File: src/rtl/mult_err_monitor_if.sv
// Sample stream and result bus between the approximate-multiplier test harness and mult_err_monitor.
interface mult_err_monitor_if #(
    parameter int unsigned ACC_W = 32
);
    logic             start;
    logic             in_valid;
    logic             in_ready;
    logic [7:0]       A;
    logic [7:0]       B;
    logic [15:0]      R;
    logic             busy;
    logic             done;
    logic [ACC_W-1:0] err_sum;
    logic [ACC_W-1:0] bias_sum;
    logic [15:0]      err_max;
    logic [15:0]      err_cnt;

    modport master (
        output start, in_valid, A, B, R,
        input  in_ready, busy, done, err_sum, bias_sum, err_max, err_cnt
    );

    modport slave (
        input  start, in_valid, A, B, R,
        output in_ready, busy, done, err_sum, bias_sum, err_max, err_cnt
    );
endinterface

File: src/rtl/mult_err_monitor.sv
// Windowed error statistics for an 8x8 approximate multiplier: recomputes A*B and
// accumulates |err| sum, signed bias, max |err| and nonzero-error count over SAMPLES products.
module mult_err_monitor #(
    parameter int unsigned SAMPLES = 256,
    parameter int unsigned ACC_W   = 32
) (
    input  logic                 clk,
    input  logic                 rst,
    mult_err_monitor_if.slave    bus
);
    localparam int unsigned SW = ACC_W + 1;

    localparam logic [1:0] S_IDLE  = 2'd0;
    localparam logic [1:0] S_RUN   = 2'd1;
    localparam logic [1:0] S_DRAIN = 2'd2;
    localparam logic [1:0] S_DONE  = 2'd3;

    logic [1:0]  state_q, state_d;
    logic        drain_q, drain_d;
    logic [15:0] acc_cnt_q, acc_cnt_d;
    logic        in_ready_q, in_ready_d;
    logic        busy_q, busy_d;
    logic        done_q, done_d;
    logic        accept, clear;

    logic        s1_vld_q, s1_vld_d;
    logic [15:0] s1_exact_q, s1_exact_d;
    logic [15:0] s1_r_q, s1_r_d;

    logic               s2_vld_q, s2_vld_d;
    logic signed [16:0] s2_diff_q, s2_diff_d;
    logic [15:0]        s2_abs_q, s2_abs_d;
    logic               s2_nz_q, s2_nz_d;

    logic [ACC_W-1:0]        err_sum_q, err_sum_d;
    logic signed [ACC_W-1:0] bias_sum_q, bias_sum_d;
    logic [15:0]             err_max_q, err_max_d;
    logic [15:0]             err_cnt_q, err_cnt_d;

    logic [SW-1:0]        esum;
    logic signed [SW-1:0] bsum;

    // Window control FSM; status outputs are registered from the next state
    always_comb begin
        state_d   = state_q;
        drain_d   = drain_q;
        acc_cnt_d = acc_cnt_q;
        accept    = 1'b0;
        clear     = 1'b0;
        case (state_q)
            S_IDLE, S_DONE: begin
                if (bus.start) begin
                    state_d   = S_RUN;
                    acc_cnt_d = '0;
                    clear     = 1'b1;
                end
            end
            S_RUN: begin
                if (bus.in_valid && in_ready_q) begin
                    accept    = 1'b1;
                    acc_cnt_d = acc_cnt_q + 16'd1;
                    if (acc_cnt_q == 16'(SAMPLES - 1)) begin
                        state_d = S_DRAIN;
                        drain_d = 1'b0;
                    end
                end
            end
            S_DRAIN: begin
                drain_d = 1'b1;
                if (drain_q) state_d = S_DONE;
            end
            default: state_d = S_IDLE;
        endcase
        in_ready_d = (state_d == S_RUN);
        busy_d     = (state_d == S_RUN) || (state_d == S_DRAIN);
        done_d     = (state_d == S_DONE);
    end

    // Three-stage datapath: exact product, signed difference, accumulate
    always_comb begin
        s1_vld_d   = accept;
        s1_exact_d = s1_exact_q;
        s1_r_d     = s1_r_q;
        if (accept) begin
            s1_exact_d = 16'(bus.A) * 16'(bus.B);
            s1_r_d     = bus.R;
        end

        s2_vld_d  = s1_vld_q;
        s2_diff_d = s2_diff_q;
        s2_abs_d  = s2_abs_q;
        s2_nz_d   = s2_nz_q;
        if (s1_vld_q) begin
            s2_diff_d = $signed(17'(s1_exact_q) - 17'(s1_r_q));
            s2_abs_d  = s2_diff_d[16] ? 16'(-s2_diff_d) : s2_diff_d[15:0];
            s2_nz_d   = (s2_diff_d != 17'sd0);
        end

        // Widened sums expose overflow in the top bit for clamping
        esum = SW'(err_sum_q) + SW'(s2_abs_q);
        bsum = SW'(bias_sum_q) + SW'(s2_diff_q);

        err_sum_d  = err_sum_q;
        bias_sum_d = bias_sum_q;
        err_max_d  = err_max_q;
        err_cnt_d  = err_cnt_q;
        if (clear) begin
            err_sum_d  = '0;
            bias_sum_d = '0;
            err_max_d  = '0;
            err_cnt_d  = '0;
        end else if (s2_vld_q) begin
            err_sum_d = esum[ACC_W] ? {ACC_W{1'b1}} : esum[ACC_W-1:0];
            if (bsum[ACC_W] != bsum[ACC_W-1])
                bias_sum_d = bsum[ACC_W] ? {1'b1, {(ACC_W-1){1'b0}}} : {1'b0, {(ACC_W-1){1'b1}}};
            else
                bias_sum_d = bsum[ACC_W-1:0];
            if (s2_abs_q > err_max_q) err_max_d = s2_abs_q;
            err_cnt_d = err_cnt_q + 16'(s2_nz_q);
        end
    end

    always_ff @(posedge clk or posedge rst) begin
        if (rst) begin
            state_q    <= S_IDLE;
            drain_q    <= 1'b0;
            acc_cnt_q  <= '0;
            in_ready_q <= 1'b0;
            busy_q     <= 1'b0;
            done_q     <= 1'b0;
            s1_vld_q   <= 1'b0;
            s1_exact_q <= '0;
            s1_r_q     <= '0;
            s2_vld_q   <= 1'b0;
            s2_diff_q  <= '0;
            s2_abs_q   <= '0;
            s2_nz_q    <= 1'b0;
            err_sum_q  <= '0;
            bias_sum_q <= '0;
            err_max_q  <= '0;
            err_cnt_q  <= '0;
        end else begin
            state_q    <= state_d;
            drain_q    <= drain_d;
            acc_cnt_q  <= acc_cnt_d;
            in_ready_q <= in_ready_d;
            busy_q     <= busy_d;
            done_q     <= done_d;
            s1_vld_q   <= s1_vld_d;
            s1_exact_q <= s1_exact_d;
            s1_r_q     <= s1_r_d;
            s2_vld_q   <= s2_vld_d;
            s2_diff_q  <= s2_diff_d;
            s2_abs_q   <= s2_abs_d;
            s2_nz_q    <= s2_nz_d;
            err_sum_q  <= err_sum_d;
            bias_sum_q <= bias_sum_d;
            err_max_q  <= err_max_d;
            err_cnt_q  <= err_cnt_d;
        end
    end

    assign bus.in_ready = in_ready_q;
    assign bus.busy     = busy_q;
    assign bus.done     = done_q;
    assign bus.err_sum  = err_sum_q;
    assign bus.bias_sum = bias_sum_q;
    assign bus.err_max  = err_max_q;
    assign bus.err_cnt  = err_cnt_q;
endmodule

File: src/flat_wrapper.sv
// flat-port wrapper written by rule: the top's interface ports become plain ports
module mult_err_monitor_flat 
#(
    parameter int unsigned SAMPLES = 256,
    parameter int unsigned ACC_W   = 32
)
  (clk, rst, bus_start, bus_in_valid, bus_A, bus_B, bus_R, bus_in_ready, bus_busy, bus_done, bus_err_sum, bus_bias_sum, bus_err_max, bus_err_cnt);
  mult_err_monitor_if #(.ACC_W(ACC_W)) bus_i ();
  input  logic clk;
  input  logic rst;
  input wire logic [$bits(bus_i.start)-1:0] bus_start;
  input wire logic [$bits(bus_i.in_valid)-1:0] bus_in_valid;
  input wire logic [$bits(bus_i.A)-1:0] bus_A;
  input wire logic [$bits(bus_i.B)-1:0] bus_B;
  input wire logic [$bits(bus_i.R)-1:0] bus_R;
  output wire logic [$bits(bus_i.in_ready)-1:0] bus_in_ready;
  output wire logic [$bits(bus_i.busy)-1:0] bus_busy;
  output wire logic [$bits(bus_i.done)-1:0] bus_done;
  output wire logic [$bits(bus_i.err_sum)-1:0] bus_err_sum;
  output wire logic [$bits(bus_i.bias_sum)-1:0] bus_bias_sum;
  output wire logic [$bits(bus_i.err_max)-1:0] bus_err_max;
  output wire logic [$bits(bus_i.err_cnt)-1:0] bus_err_cnt;
  assign bus_i.start = bus_start;
  assign bus_i.in_valid = bus_in_valid;
  assign bus_i.A = bus_A;
  assign bus_i.B = bus_B;
  assign bus_i.R = bus_R;
  assign bus_in_ready = bus_i.in_ready;
  assign bus_busy = bus_i.busy;
  assign bus_done = bus_i.done;
  assign bus_err_sum = bus_i.err_sum;
  assign bus_bias_sum = bus_i.bias_sum;
  assign bus_err_max = bus_i.err_max;
  assign bus_err_cnt = bus_i.err_cnt;
  mult_err_monitor #(.SAMPLES(SAMPLES), .ACC_W(ACC_W)) u_core (.clk(clk), .rst(rst), .bus(bus_i));
endmodule
File: config.mk
export PLATFORM = ihp-sg13g2
export DESIGN_NAME = mult_err_monitor_flat
export DESIGN_NICKNAME = d
export VERILOG_FILES = /design/src/rtl/mult_err_monitor_if.sv /design/src/rtl/mult_err_monitor.sv /design/src/flat_wrapper.sv
export SDC_FILE = /design/constraint.sdc
export NUM_CORES = 1
export LEC_CHECK = 0
export BUFFER_PORTS_ARGS = -buffer_cell sg13g2_buf_1
export CAP_MARGIN = 40
export CORE_MARGIN = 17
export CORE_UTILIZATION = 42
export CTS_CLUSTER_SIZE = 6
export DETAILED_ROUTE_END_ITERATION = 6
export HOLD_SLACK_MARGIN = 0.05
export PLACE_DENSITY = 0.67
export SKIP_LAST_GASP = 1
export SYNTH_ARGS = -nofsm -noshare
export SYNTH_HDL_FRONTEND = slang
export SYNTH_SLANG_ARGS = --single-unit
export TNS_END_PERCENT = 1
File: constraint.sdc
create_clock -name clk -period 5.4 [get_ports clk]
set_clock_uncertainty 0.15 [all_clocks]
set_input_delay 0.54 -clock clk [delete_from_list [all_inputs] [get_ports clk]]
set_output_delay 0.54 -clock clk [all_outputs]
set_load 0.01 [all_outputs]
Word-level counts from Yosys, hierarchy flattened
Index checks and enable logic that the tools add are counted.
{ "op_classes": {"magnitude_cmp": 1, "n_addsub": 6, "eq_ne": 11, "muxes": 28, "n_reduce_logical": 12, "multipliers": 1} }
{ "op_table": {"columns": ["cell", "n"], "rows": [
  ["32-bit 2-to-1 mux", 7],
  ["16-bit 2-to-1 mux", 8],
  ["32-bit by 16-bit adder with 33-bit output", 1],
  ["32-bit by 17-bit adder with 33-bit output", 1],
  ["16-bit case mux with 2 select lines", 1],
  ["17-bit nonzero test", 1],
  ["16-bit by 16-bit subtractor with 17-bit output", 1],
  ["16-bit by 1-bit adder with 16-bit output", 1],
  ["16-bit by 1-bit adder with 16-bit output, second input constant", 1],
  ["16-bit by 8-bit == test with 1-bit output, second input constant", 1],
  ["16-bit > comparator", 1],
  ["8-bit by 8-bit multiplier with 16-bit output", 1],
  ["16-bit negator", 1],
  ["2-bit == test, second input constant", 4],
  ["2-bit 2-to-1 mux", 4],
  ["2-bit nonzero test", 4],
  ["1-bit 2-to-1 mux", 6],
  ["2-bit case mux with 3 select lines", 1],
  ["3-bit AND reduction", 2],
  ["2-bit by 1-bit == test with 1-bit output, second input constant", 2],
  ["2-bit by 1-bit inequality test with 1-bit output, second input constant", 2],
  ["2-bit logical NOT", 1],
  ["2-bit inequality test, second input constant", 1],
  ["1-bit case mux with 2 select lines", 1],
  ["5 further kinds", 5]
]} }
{ "word_totals": {"inputBits": 36, "output_inout_bits": 99, "elab_cells": 76, "ff_bits": 186} }

Longest topological paths before layout
Gate-level depths: netlist (run 1).
{ "logic_depth": {"ltp_word": 6, "mapped_depth": 20, "mapped_depth_nobuf": 14} }

Worst setup path before layout (run 1)
OpenSTA, ideal clock, no wires.
{ "synth_timing": {"path_kind": "in2reg", "startpoint": "in bus_B[3]", "endpoint": "reg u_core.s1_exact_q[15]", "required_ns": 5.124, "slack_ns": 2.549, "arrival_time_ns": 2.576, "path_stages": 17, "path_cell_list": "buf_2 > buf_2 > nand2_1 > xnor2_1 > xnor2_1 > mux2_1 > a21o_1 > buf_1 > a22oi_1 > nand2b_1 > a221oi_1 > buf_4 > a21o_2 > a221oi_1 > nor3_2 > a221oi_1 > o21ai_1"} }
{ "synth_between": {"elab_chain_cells": 1} }
{ "synth_lines": {"columns": ["item", "line_no", "source"], "rows": [
  ["start, declared", "flat_wrapper.sv:14", "input wire logic [$bits(bus_i.B)-1:0] bus_B;"],
  ["8-bit by 8-bit multiplier with 16-bit output", "mult_err_monitor.sv:85", "s1_exact_d = 16'(bus.A) * 16'(bus.B);"],
  ["end signal, assigned", "mult_err_monitor.sv:150", "s1_exact_q <= s1_exact_d;"],
  ["end, declared", "mult_err_monitor.sv:27", "logic [15:0] s1_exact_q, s1_exact_d;"]
]} }
Every way passes these cells.
A chain may end at the register's enable or synchronous reset.

Worst setup path in the final report (run 1)
{ "layout_timing": {"startpoint": "reg u_core.s1_r_q[0]", "endpoint": "reg u_core.s2_abs_q[11]"} }
{ "layout_between": {"elab_chain_cells": 3} }
{ "layout_lines": {"columns": ["item", "line_no", "source"], "rows": [
  ["start, declared", "mult_err_monitor.sv:28", "logic [15:0] s1_r_q, s1_r_d;"],
  ["start signal, assigned", "mult_err_monitor.sv:151", "s1_r_q <= s1_r_d;"],
  ["16-bit by 16-bit subtractor with 17-bit output (*)", "mult_err_monitor.sv:94", "s2_diff_d = $signed(17'(s1_exact_q) - 17'(s1_r_q));"],
  ["16-bit negator", "mult_err_monitor.sv:95", "s2_abs_d = s2_diff_d[16] ? 16'(-s2_diff_d) : s2_diff_d[15:0];"],
  ["16-bit 2-to-1 mux (*)", "mult_err_monitor.sv:95", null],
  ["end signal, assigned", "mult_err_monitor.sv:154", "s2_abs_q <= s2_abs_d;"],
  ["end, declared", "mult_err_monitor.sv:32", "logic [15:0] s2_abs_q, s2_abs_d;"]
]} }
Every way passes the cells marked *; elsewhere a longest branch is shown, timed or not.

==> results of run 1 <==
-- area by class of cell --
| cell class | count | area, sq um |
|---|---|---|
| clock buffer | 49 | 1500 |
| inverter | 93 | 506 |
| timing repair buffer | 274 | 1990 |
| sequential | 185 | 9060 |
| fill | 3889 | 34600 |
| clock inverter | 7 | 38.1 |
| multi-input combinational | 1550 | 15700 |
-- metrics by stage --
step	setup slack [ns]	hold slack (ns)	cells	utilization, %	power [mW]
after floorplan	1.36	0.0411	2069	-	5.24
after global placement	2.07	0.133	2102	43.0	5.78
after detailed placement	2.00	0.136	2102	43.0	5.87
after CTS	2.03	0.144	2158	45.4	7.20
after global routing	1.65	0.157	2158	45.4	7.67
final	1.99	0.141	2158	45.4	7.18
-- cell usage after synthesis --
library cell,n,area (sq um)
nor2_1,194,1410
or2_1,28,254
a221oi_1,48,697
nand2_2,2,21.8
or3_1,13,165
nor4_1,15,163
nand4_1,41,446
nand2b_1,68,617
a21oi_2,2,29.0
dfrbpq_1,185,9060
a22oi_1,39,423
nor2b_1,42,381
mux2_1,55,998
xnor2_1,112,1630
nor3_1,74,671
a21o_2,3,43.5
o21ai_1,182,1650
nor4_2,2,43.5
a21oi_1,134,1220
or4_1,1,14.5
buf_8,3,70.8
nor3_2,2,32.7
nand2_1,228,1650
buf_16,1,45.4
buf_4,8,116
nand3_1,53,481
inv_1,93,506
buf_2,28,254
xor2_1,76,1100
and2_1,58,526
a21o_1,38,483
and4_1,13,189
and3_1,17,216
nand3b_1,10,127
buf_1,201,1460
-- state kept, by name, summed over array words and instances, names as in the netlist, 2 cells and up --
signal               count
u_core.acc_cnt_q        16
u_core.bus.bias_sum     32
u_core.bus.err_cnt      16
u_core.bus.err_max      16
u_core.bus.err_sum      32
u_core.s1_exact_q       16
u_core.s1_r_q           16
u_core.s2_abs_q         16
u_core.s2_diff_q        16
u_core.state_q           2
-- per-layer routing --
layer | vias up | global-route usage, % | part of all wire [%]
Metal1 | 7256 | - | -
Metal2 | 6370 | 21.0 | 53
Metal3 | 342 | 13.2 | 44
Metal4 | 0 | 0.0717 | 3.3
Metal5 | - | 0 | 0
-- worst max-delay path: stages (launching register included) --
cell and delay (ns):
dfrbpq_1 0.21, nor2b_1 0.17, a221oi_1 0.13, o21ai_1 0.30, a21oi_2 0.15, a221oi_1 0.39
nor4_1 0.15, nor4_2 0.25, nand4_1 0.16, and3_1 0.13, and4_1 0.09, nor3_1 0.25
buf_1 0.23, buf_1 0.20, nand2_1 0.09, xor2_1 0.11, mux2_1 0.12
-- power by group through the flow --
| stage | registers (mW) | clock network [mW] | logic, mW |
|---|---|---|---|
| after floorplan | 2.80 | 0 | 2.44 |
| after global placement | 2.98 | 0 | 2.80 |
| after detailed placement | 3.00 | 0 | 2.87 |
| after CTS | 2.98 | 1.33 | 2.88 |
| after global routing | 3.05 | 1.39 | 3.23 |
| final | 2.98 | 1.32 | 2.89 |
-- logic make-up after synthesis --
kind of cell	Yosys count	synth area share (%)
xor gates and xnor gates	188	10.0
muxes	55	3.67
AOI/OAI and AO/OA	446	16.7
DFF	185	33.3
and+or+nand+nor	861	27.3
buffers and inverters	334	9.01
-- worst paths after layout --
check / start / end / slack [ns] / depth (start not counted)
worst max-delay path: u_core.s1_r_q[0] / u_core.s2_abs_q[11] / 1.99 / 16
worst min-delay path: u_core.s1_exact_q[10] / u_core.s1_exact_q[10] / 0.14 / 2
worst max register to register: u_core.s1_r_q[0] / u_core.s2_abs_q[11] / 1.99 / 16
worst min register to register: u_core.s1_exact_q[10] / u_core.s1_exact_q[10] / 0.14 / 2
max in group asynchronous: rst / u_core.bus.bias_sum[6] / 3.24 / 8
min in group asynchronous: rst / u_core.bus.err_sum[9] / 0.35 / 2
==> summary.md, run 1 <==
| Metric | Value |
|---|---|
| Outcome | `complete, but fails checks` |
| Failing checks | `max-fanout violations` |
| Synthesis Warnings | `1` |
| Root buffer cell | `buf_8` |
| Sequential-to-total area share from yosys stat | `33.3%` |
| P&R area growth vs syn | `5.83%` |
| Initial drt markers | `772` |
| Cts bufs inserted | `49` |
| Starting density of the core | `42.9%` |
| Hold WC Path Type | `register to register` |
| Netlist cell types | `35` |
| Worst Max-Slew Pin Slew | `0.540 ns` |
| Setup_tns | `0 ns` |
| DRC Markers | `0` |
| Initial antenna violation count | `0` |
| Resized Gates After CTS | `0` |
| Mean Syn Cell Area | `13.1 sq um` |
| Ant. Diodes | `0` |
| DRT Pass-1 Iters | `4` |
| Metal2 WL | `28200 um` |
| RSZ-0062 raised after global routing | `no` |
| # hold bufs at CTS | `0` |
| Gr usage total | `8.35%` |
| Count of pins over their slew limit | `0` |
| Crit path time final | `3.41 ns` |
| Vias post-DR | `14000` |
| Post-DP Area | `27200 sq um` |
| WL Metal4 | `1760 um` |
| Max IR drop VDD | `5.53 mV` |
| Share of cells above drive strength 1 | `2.78%` |
| Total grt overflow | `0` |
| Int Pwr | `4.72 mW` |
| Final setup viols | `0` |
| CTS clk-pin slew, worst paths | `0.03 ns` |
| DR WL Metal3 | `23800 um` |
| Gpl congestion | `0.493` |
| Count of clock tree sinks | `185` |
| Vias in the first global route | `13700` |
| Port buffer count | `134` |
| Max Clock Freq | `294 MHz` |
| Net Sw Frac | `34.2%` |
| Largest net degree at the start of global routing | `17` |
| Dpl hpwl | `43300 um` |
| Kind of critical path | `register to register` |
| Synthesized area | `27200 sq um` |
| Gate power share | `40.2%` |
| Sequential share of power | `41.5%` |
| Die footprint | `83200 sq um` |
| Psw | `2.46 mW` |
| H-Tree Depth | `5` |
| Critical Path AT | `3.50 ns` |
| Site row count | `66` |
| First-pass GRT wire length | `86400 um` |
| Post-route ant nets | `0` |
| DR WL/cell | `24.9 um` |
| Element type at the critical path end | `register` |
| Final Hold Viols | `0` |
| DR vias/cell | `6.47` |
| Taps Inserted | `0` |
| Synth Net Count | `2105` |
| Relative slew slack | `78.5%` |
| Clock Latency Late Sink | `0.38 ns` |
| Fin crit share | `63.1%` |
| Seq cells post-synth | `185` |
| I/O pin count | `135` |
| Crit start category | `register` |
| Pwr per Cell Area | `250 nW/um^2` |
| Fin nets | `2189` |
| Die height | `288 um` |
| Post-CTS setup repair buffer count | `0` |
| Commonest non-fill, non-tap cells in the layout | `274 x buf_1, 228 x nand2_1, 194 x nor2_1, 185 x dfrbpq_1, 182 x o21ai_1` |
| Die width | `288 um` |
| Core ar. | `63300 sq um` |
| Clock Path Buffers | `3` |
| Most common cell after layout, fill and taps aside | `buf_1` |
| Max-fanout violation count | `1` |
| Clock share of power | `18.4%` |
| Max_cap viols | `0` |
| Synth Instances | `2069` |
| WP data required | `5.50 ns` |
| CTS tree | `built` |
| Leakage | `2290 nW` |
| Maximum fanout along the worst path | `8` |
| Post-route design area | `28800 sq um` |
| Final WL | `53700 um` |
Power figures use the tool's default switching activity.
==> run 2, diff against run 1 <==
==> constraint.sdc (replaced) <==
create_clock -name clk -period 3.55 [get_ports clk]
set_clock_uncertainty 0.15 [all_clocks]
set_input_delay 0.355 -clock clk [delete_from_list [all_inputs] [get_ports clk]]
set_output_delay 0.355 -clock clk [all_outputs]
set_load 0.01 [all_outputs]
==> run 2 against run 1 <==
The flow still finishes with violations (max-fanout violations). Largest cell class unchanged. Wire length grew 3.0%. Setup slack lost 1.6 ns. Critical path type unchanged. First-iteration DRC count grew 24%.
==> summary.md, run 2 (synthesis results as in run 1) <==
| Metric | Value |
|---|---|
| WL Metal4 | `1840 um (+4.7%)` |
| Critical path's top delay family | `compound AO/OA/AOI/OAI gates` |
| WHS Path Cells | `0 (-2)` |
| Crit start category | `register` |
| DR vias/cell | `6.46 (-0.15%)` |
| WP data required | `3.65 ns (-1.85 ns)` |
| Hold WC Path Type | `register to register` |
| Placed cell count | `2102 (unchanged)` |
| GR Metal4 Demand/Resource | `0.138% (+0.067 points)` |
| Levels on crit path | `17 (+1)` |
| Vias post-DR | `14100 (+0.68%)` |
| Total grt overflow | `0 (unchanged)` |
| Failing checks | `max-fanout violations` |
| Port buffer count | `134 (unchanged)` |
| CTS clk-pin slew, worst paths | `0.03 ns (about the same)` |
| Metal2 Use GR | `21.6% (+0.60 points)` |
| Root buffer cell | `buf_8` |
| Count of pins over their slew limit | `0 (unchanged)` |
| RSZ-0062 raised after global routing | `no` |
| GR Layer Usage Metal3 | `13.5% (+0.29 points)` |
| H-Tree Depth | `5 (unchanged)` |
| FILL cells | `3887 (-0.051%)` |
| Site row count | `66 (unchanged)` |
| GRT busiest layer | `Metal2` |
| DR WL/cell | `25.5 um (+2.2%)` |
| I/O pin count | `135 (unchanged)` |
| Max IR drop VDD | `5.77 mV (+4.3%)` |
| Most common cell after layout, fill and taps aside | `buf_1` |
| CTS tree | `built` |
| Final core occ | `45.9% (+0.45 points)` |
| Max-fanout violation count | `1 (unchanged)` |
| Share of cells above drive strength 1 | `2.99% (+0.21 points)` |
| Die width | `288 um (unchanged)` |
| Net Sw Frac | `34.3% (+0.082 points)` |
| Leakage | `2280 nW (-0.35%)` |
| Slowest stage delay, CP | `0.33 ns (-0.06 ns)` |
| Non-Filler Instances | `2176 (+0.83%)` |
| Final Hold Viols | `0 (unchanged)` |
| Metal2 WL | `29500 um (+4.4%)` |
| Element type at the critical path end | `register` |
| Post-route ant nets | `0 (unchanged)` |
| Commonest non-fill, non-tap cells in the layout | `272 x buf_1, 228 x nand2_1, 194 x nor2_1, 185 x dfrbpq_1, 182 x o21ai_1` |
| Gpl congestion | `0.493 (about the same)` |
| Cts bufs inserted | `49 (unchanged)` |
| FF-to-FF path depth | `17 (+1)` |
| Ant. Diodes | `0 (unchanged)` |
| Starting density of the core | `42.9% (unchanged)` |
| DRC Markers | `0 (unchanged)` |
| Critical-path top delay cell | `o21ai_1` |
| Max_cap viols | `0 (unchanged)` |
| Final setup viols | `0 (unchanged)` |
| Outcome | `complete, but fails checks` |
| Taps Inserted | `0 (unchanged)` |
| Gr usage total | `8.58% (+0.23 points)` |
| Post-route design area | `29100 sq um (+0.99%)` |
| Final WL | `55400 um (+3.0%)` |
| Die footprint | `83200 sq um (unchanged)` |
| Clock share of power | `18.3% (about the same)` |
| Fin nets | `2207 (+0.82%)` |
| DR WL Metal3 | `24000 um (+1.2%)` |
| Critical Path AT | `3.23 ns (-0.27 ns)` |
| Relative slew slack | `83.8% (+5.4 points)` |
| Post-DP Area | `27200 sq um (about the same)` |
| Sequential share of power | `41.5% (about the same)` |
| Setup_tns | `0 ns (unchanged)` |
| Maximum fanout along the worst path | `8 (unchanged)` |
| Gate power share | `40.1% (about the same)` |
| Worst hold margin | `0.0927 ns (-0.0480 ns)` |
| DRT Pass-1 Iters | `4 (unchanged)` |
| Clock Path Buffers | `3 (unchanged)` |
| Buf/Inv on CP | `3 (+1)` |
| First-pass GRT wire length | `88300 um (+2.2%)` |
| Initial antenna violation count | `0 (unchanged)` |
| P&R area growth vs syn | `6.88%` |
| Cell-by-cell trace of the critical path | `nor2b_1 > a221oi_1 > o21ai_1 > a21oi_2 > a221oi_1 > buf_2 > buf_1 > nor3_2 > o21ai_1 > a21oi_1 > a21o_1 > and4_1 > nor3_1 > buf_1 > mux2_1 > xnor2_1 > a21oi_1` |
| Kind of critical path | `register to register` |
| Clock Latency Late Sink | `0.38 ns (about the same)` |
| Dpl hpwl | `44300 um (+2.3%)` |
| Int Pwr | `7.19 mW (+52%)` |
| Vias in the first global route | `13900 (+1.7%)` |
| Largest net degree at the start of global routing | `17 (unchanged)` |
| Die height | `288 um (unchanged)` |
| Initial drt markers | `956 (+24%)` |
| Crit path time final | `3.13 ns (-0.275 ns)` |
| Worst Max-Slew Pin Slew | `0.405 ns (-0.134 ns)` |
| Pwr per Cell Area | `377 nW/um^2 (+51%)` |
| Fin crit share | `88.2% (+25 points)` |
| Psw | `3.76 mW (+53%)` |
| Max Clock Freq | `319 MHz (+8.8%)` |
| Core ar. | `63300 sq um (unchanged)` |
| Count of clock tree sinks | `185 (unchanged)` |
-- run 2: path summary, 6_finish.rpt --
| kind | startpoint | end | slack, ns |
|---|---|---|---|
| setup / recovery | u_core.s1_r_q[0] | u_core.s2_abs_q[8] | 0.42 |
| hold / removal | u_core.s1_vld_q | u_core.s2_vld_q | 0.09 |
| setup reg to reg | u_core.s1_r_q[0] | u_core.s2_abs_q[8] | 0.42 |
| hold reg to reg | u_core.s1_vld_q | u_core.s2_vld_q | 0.09 |
| max in group asynchronous | rst | u_core.s2_diff_q[13] | 2.20 |
| min in group asynchronous | rst | u_core.s1_exact_q[10] | 0.31 |
-- run 2: layout make-up --
| type | count | area, sq um | area share [%] |
|---|---|---|---|
| multi-input cells | 1550 | 15700 | 54.0 |
| clock inverters | 7 | 38.1 | 0.131 |
| inverters | 93 | 508 | 1.75 |
| repair buffers | 292 | 2270 | 7.82 |
| clock buffers | 49 | 1500 | 5.17 |
| flip-flops and latches | 185 | 9060 | 31.2 |
-- run 2: repair_timing --
item	in CTS	in global routing
endpoints found under the hold margin	16	0
setup buffers	0	2
setup endpoints to repair	0	3
hold buffers	16	0
resized for setup	0	0
-- run 2: per-stage QoR --
| step | worst slack (ns) | total power, mW |
|---|---|---|
| 6_report | 0.419 | 11.0 |
| 5_1_grt | 0.0811 | 11.7 |
| 4_1_cts | 0.335 | 11.0 |
| 3_5_place_dp | 0.339 | 8.94 |
| 3_3_place_gp | 0.458 | 8.80 |
| 2_1_floorplan | 0.884 | 7.94 |
-- run 2: power groups by stage --
| stage | Clock (mW) | Sequential [mW] | Combinational, mW |
|---|---|---|---|
| 6_report | 2.01 | 4.55 | 4.40 |
| 5_1_grt | 2.13 | 4.65 | 4.92 |
| 4_1_cts | 2.03 | 4.56 | 4.40 |
| 3_5_place_dp | 0 | 4.58 | 4.36 |
| 3_3_place_gp | 0 | 4.55 | 4.25 |
| 2_1_floorplan | 0 | 4.24 | 3.71 |
-- run 2: routing by layer --
layer / share of wire [%] / vias up
Metal4: 3.3 / 4
Metal3: 43 / 343
Metal5: 0.060 / -
Metal2: 53 / 6435
Metal1: - / 7281
-- run 2: worst reg2reg max path, stage by stage (launching register included) --
cell and delay, ns:
dfrbpq_1 0.20, nor2b_1 0.18, a221oi_1 0.17, o21ai_1 0.33, a21oi_2 0.15, a221oi_1 0.18
buf_2 0.14, buf_1 0.09, nor3_2 0.04, o21ai_1 0.23, a21oi_1 0.12, a21o_1 0.15
and4_1 0.09, nor3_1 0.18, buf_1 0.22, mux2_1 0.21, xnor2_1 0.10, a21oi_1 0.08
==> run 3, diff against run 2 <==
==> constraint.sdc (replaced) <==
create_clock -name clk -period 3.9 [get_ports clk]
set_clock_uncertainty 0.15 [all_clocks]
set_input_delay 0.39 -clock clk [delete_from_list [all_inputs] [get_ports clk]]
set_output_delay 0.39 -clock clk [all_outputs]
set_load 0.01 [all_outputs]
==> run 3 against run 2 <==
The flow still finishes with violations (max-fanout violations). Die area stayed put. Via count increased by 0.40%. Wire length fell by 1.4%. Clock power shrank 9%. Global-route usage shrank 0.16 points. Critical path depth down 2.
==> summary.md, run 3 (synthesis results as in run 1) <==
| Metric | Value |
|---|---|
| Outcome | `complete, but fails checks` |
| Failing checks | `max-fanout violations` |
| GR Layer Usage Metal3 | `13.5% (+0.032 points)` |
| Place WS | `0.510 ns (+0.171 ns)` |
| Final WL | `54600 um (-1.4%)` |
| Starting density of the core | `42.9% (unchanged)` |
| Post-DP Area | `27200 sq um (about the same)` |
| Post-route ant nets | `0 (unchanged)` |
| Vias in the first global route | `13800 (-0.86%)` |
| # hold bufs at CTS | `15 (-1)` |
| DR vias/cell | `6.50 (+0.54%)` |
| Element type at the critical path end | `register` |
| Psw | `3.41 mW (-9.2%)` |
| Sequential share of power | `41.5% (about the same)` |
| Net Sw Frac | `34.3% (-0.058 points)` |
| Final Hold Viols | `0 (unchanged)` |
| Die height | `288 um (unchanged)` |
| GR Metal4 Demand/Resource | `0.0256% (-0.11 points)` |
| Int Pwr | `6.55 mW (-9.0%)` |
| DRT Pass-1 Iters | `5 (+1)` |
| Initial antenna violation count | `0 (unchanged)` |
| Die width | `288 um (unchanged)` |
| Max Clock Freq | `294 MHz (-8.0%)` |
| Max_cap viols | `0 (unchanged)` |
| Buf/Inv on CP | `1 (-2)` |
| Cts bufs inserted | `49 (unchanged)` |
| Fin crit share | `87.3% (-0.91 points)` |
| Largest net degree at the start of global routing | `17 (unchanged)` |
| RSZ-0062 raised after global routing | `no` |
| Gpl congestion | `0.494 (+0.12%)` |
| CTS tree | `built` |
| Max-fanout violation count | `1 (unchanged)` |
| Critical path's top delay family | `simple AND/OR/NAND/NOR gates` |
| Fin worst setup slack | `0.496 ns (+0.0769 ns)` |
| Root buffer cell | `buf_8` |
| CTS clk-pin slew, worst paths | `0.03 ns (about the same)` |
| CP dominant cell by count | `a221oi_1` |
| Metal2 Use GR | `20.9% (-0.67 points)` |
| Core ar. | `63300 sq um (unchanged)` |
| Count of pins over their slew limit | `0 (unchanged)` |
| Relative slew slack | `77.0% (-6.8 points)` |
| Critical Path AT | `3.51 ns (+0.28 ns)` |
| Pwr per Cell Area | `343 nW/um^2 (-9.0%)` |
| Post-route design area | `29000 sq um (-0.13%)` |
| Resized Gates After CTS | `0 (unchanged)` |
| Gate power share | `40.2% (about the same)` |
| Fin nets | `2204 (-0.14%)` |
| Hold WC Path Type | `input port to register` |
| Final Power | `9.96 mW (-9.1%)` |
| Max IR drop VDD | `14.3 mV (+150%)` |
| Die footprint | `83200 sq um (unchanged)` |
| Commonest non-fill, non-tap cells in the layout | `273 x buf_1, 228 x nand2_1, 194 x nor2_1, 185 x dfrbpq_1, 182 x o21ai_1` |
| Total grt overflow | `0 (unchanged)` |
| Final setup viols | `0 (unchanged)` |
| Initial drt markers | `880 (-7.9%)` |
| WP data required | `4.00 ns (+0.35 ns)` |
| Count of clock tree sinks | `185 (unchanged)` |
| Clock Latency Late Sink | `0.38 ns (about the same)` |
| Cell-by-cell trace of the critical path | `nor2b_1 > a221oi_1 > o21ai_1 > a21oi_2 > a221oi_1 > nor4_1 > nor4_2 > nand4_1 > and3_1 > and4_1 > nor3_1 > buf_1 > nand2_1 > xor2_1 > mux2_1` |
| Critical-path top delay cell | `nor3_1` |
| DRC Markers | `0 (unchanged)` |
| I/O pin count | `135 (unchanged)` |
| Worst Max-Slew Pin Slew | `0.576 ns (+0.171 ns)` |
| Kind of critical path | `register to register` |
| H-Tree Depth | `5 (unchanged)` |
| DR WL/cell | `25.1 um (-1.3%)` |
| Post-CTS setup repair buffer count | `0 (unchanged)` |
| Most common cell after layout, fill and taps aside | `buf_1` |
| Dpl hpwl | `43600 um (-1.7%)` |
| Setup_tns | `0 ns (unchanged)` |
| Site row count | `66 (unchanged)` |
| Port buffer count | `134 (unchanged)` |
| Crit start category | `register` |
| GRT busiest layer | `Metal2` |
| Taps Inserted | `0 (unchanged)` |
| First-pass GRT wire length | `87000 um (-1.5%)` |
| Share of cells above drive strength 1 | `2.81% (-0.18 points)` |
| Clock share of power | `18.3% (about the same)` |
| Vias post-DR | `14100 (+0.40%)` |
| Maximum fanout along the worst path | `8 (unchanged)` |
| Leakage | `2280 nW (about the same)` |
| Clock Path Buffers | `3 (unchanged)` |
| Crit path time final | `3.40 ns (+0.273 ns)` |
| Ant. Diodes | `0 (unchanged)` |
| Gr usage total | `8.42% (-0.16 points)` |
| P&R area growth vs syn | `6.74%` |
| Slowest stage delay, CP | `0.47 ns (+0.14 ns)` |
## run 3: cell types whose count changed in the layout (fill, tap and decap cells not counted), sizes merged
cell | previous run | this run
buf | 325 | 323
dlygate4sd3 | 16 | 15
## run 3: cell type report
cell class,count,area [sq um]
clock inverter,7,38.1
inverter,93,506
sequential,185,9060
timing repair buffer,289,2240
multi-input combinational,1550,15700
clock buffer,49,1500
fill,3884,34300
## run 3: power groups by stage
stage                     sequential [mW]  combinational (mW)  clock [mW]
after CTS                            4.14                4.00        1.85
after detailed placement             4.15                3.97           0
after floorplan                      3.87                3.37           0
after global placement               4.13                3.87           0
after global routing                 4.23                4.47        1.93
final                                4.13                4.00        1.82
## run 3: worst reg2reg max path, stage delays in order, from the launching register on
cell and delay [ns]:
dfrbpq_1 0.20, nor2b_1 0.18, a221oi_1 0.16, o21ai_1 0.29, a21oi_2 0.15, a221oi_1 0.36, nor4_1 0.14, nor4_2 0.23
nand4_1 0.15, and3_1 0.12, and4_1 0.09, nor3_1 0.47, buf_1 0.27, nand2_1 0.10, xor2_1 0.11, mux2_1 0.12
## run 3: worst paths after layout
kind                                        from               endpoint  slack [ns]  cells after the start
hold reg to reg            u_core.s1_exact_q[10]  u_core.s1_exact_q[10]        0.14                      2
max in group asynchronous                    rst  u_core.bus.err_cnt[5]        2.40                      6
hold / removal                         bus_R[12]      u_core.s1_r_q[12]        0.09                      3
setup / recovery                u_core.s1_r_q[0]    u_core.s2_abs_q[11]        0.50                     15
min in group asynchronous                    rst    u_core.acc_cnt_q[0]        0.27                      2
setup reg to reg                u_core.s1_r_q[0]    u_core.s2_abs_q[11]        0.50                     15
## run 3: per-layer routing
metal	up-vias	routed length (um)	part of all wire, %
Metal2	6482	28400	52
Metal4	0	1710	3.1
Metal5	-	0	0
Metal3	363	24500	45
Metal1	7274	-	-
## run 3: stage by stage
stage	utilization (%)	hold slack (ns)	std cells
floorplan	-	0.0411	2069
finish	45.8	0.0904	2173
detailed placement	43.0	0.136	2102
CTS	45.8	0.0620	2173
global placement	43.0	0.133	2102
global route	45.8	0.0824	2173
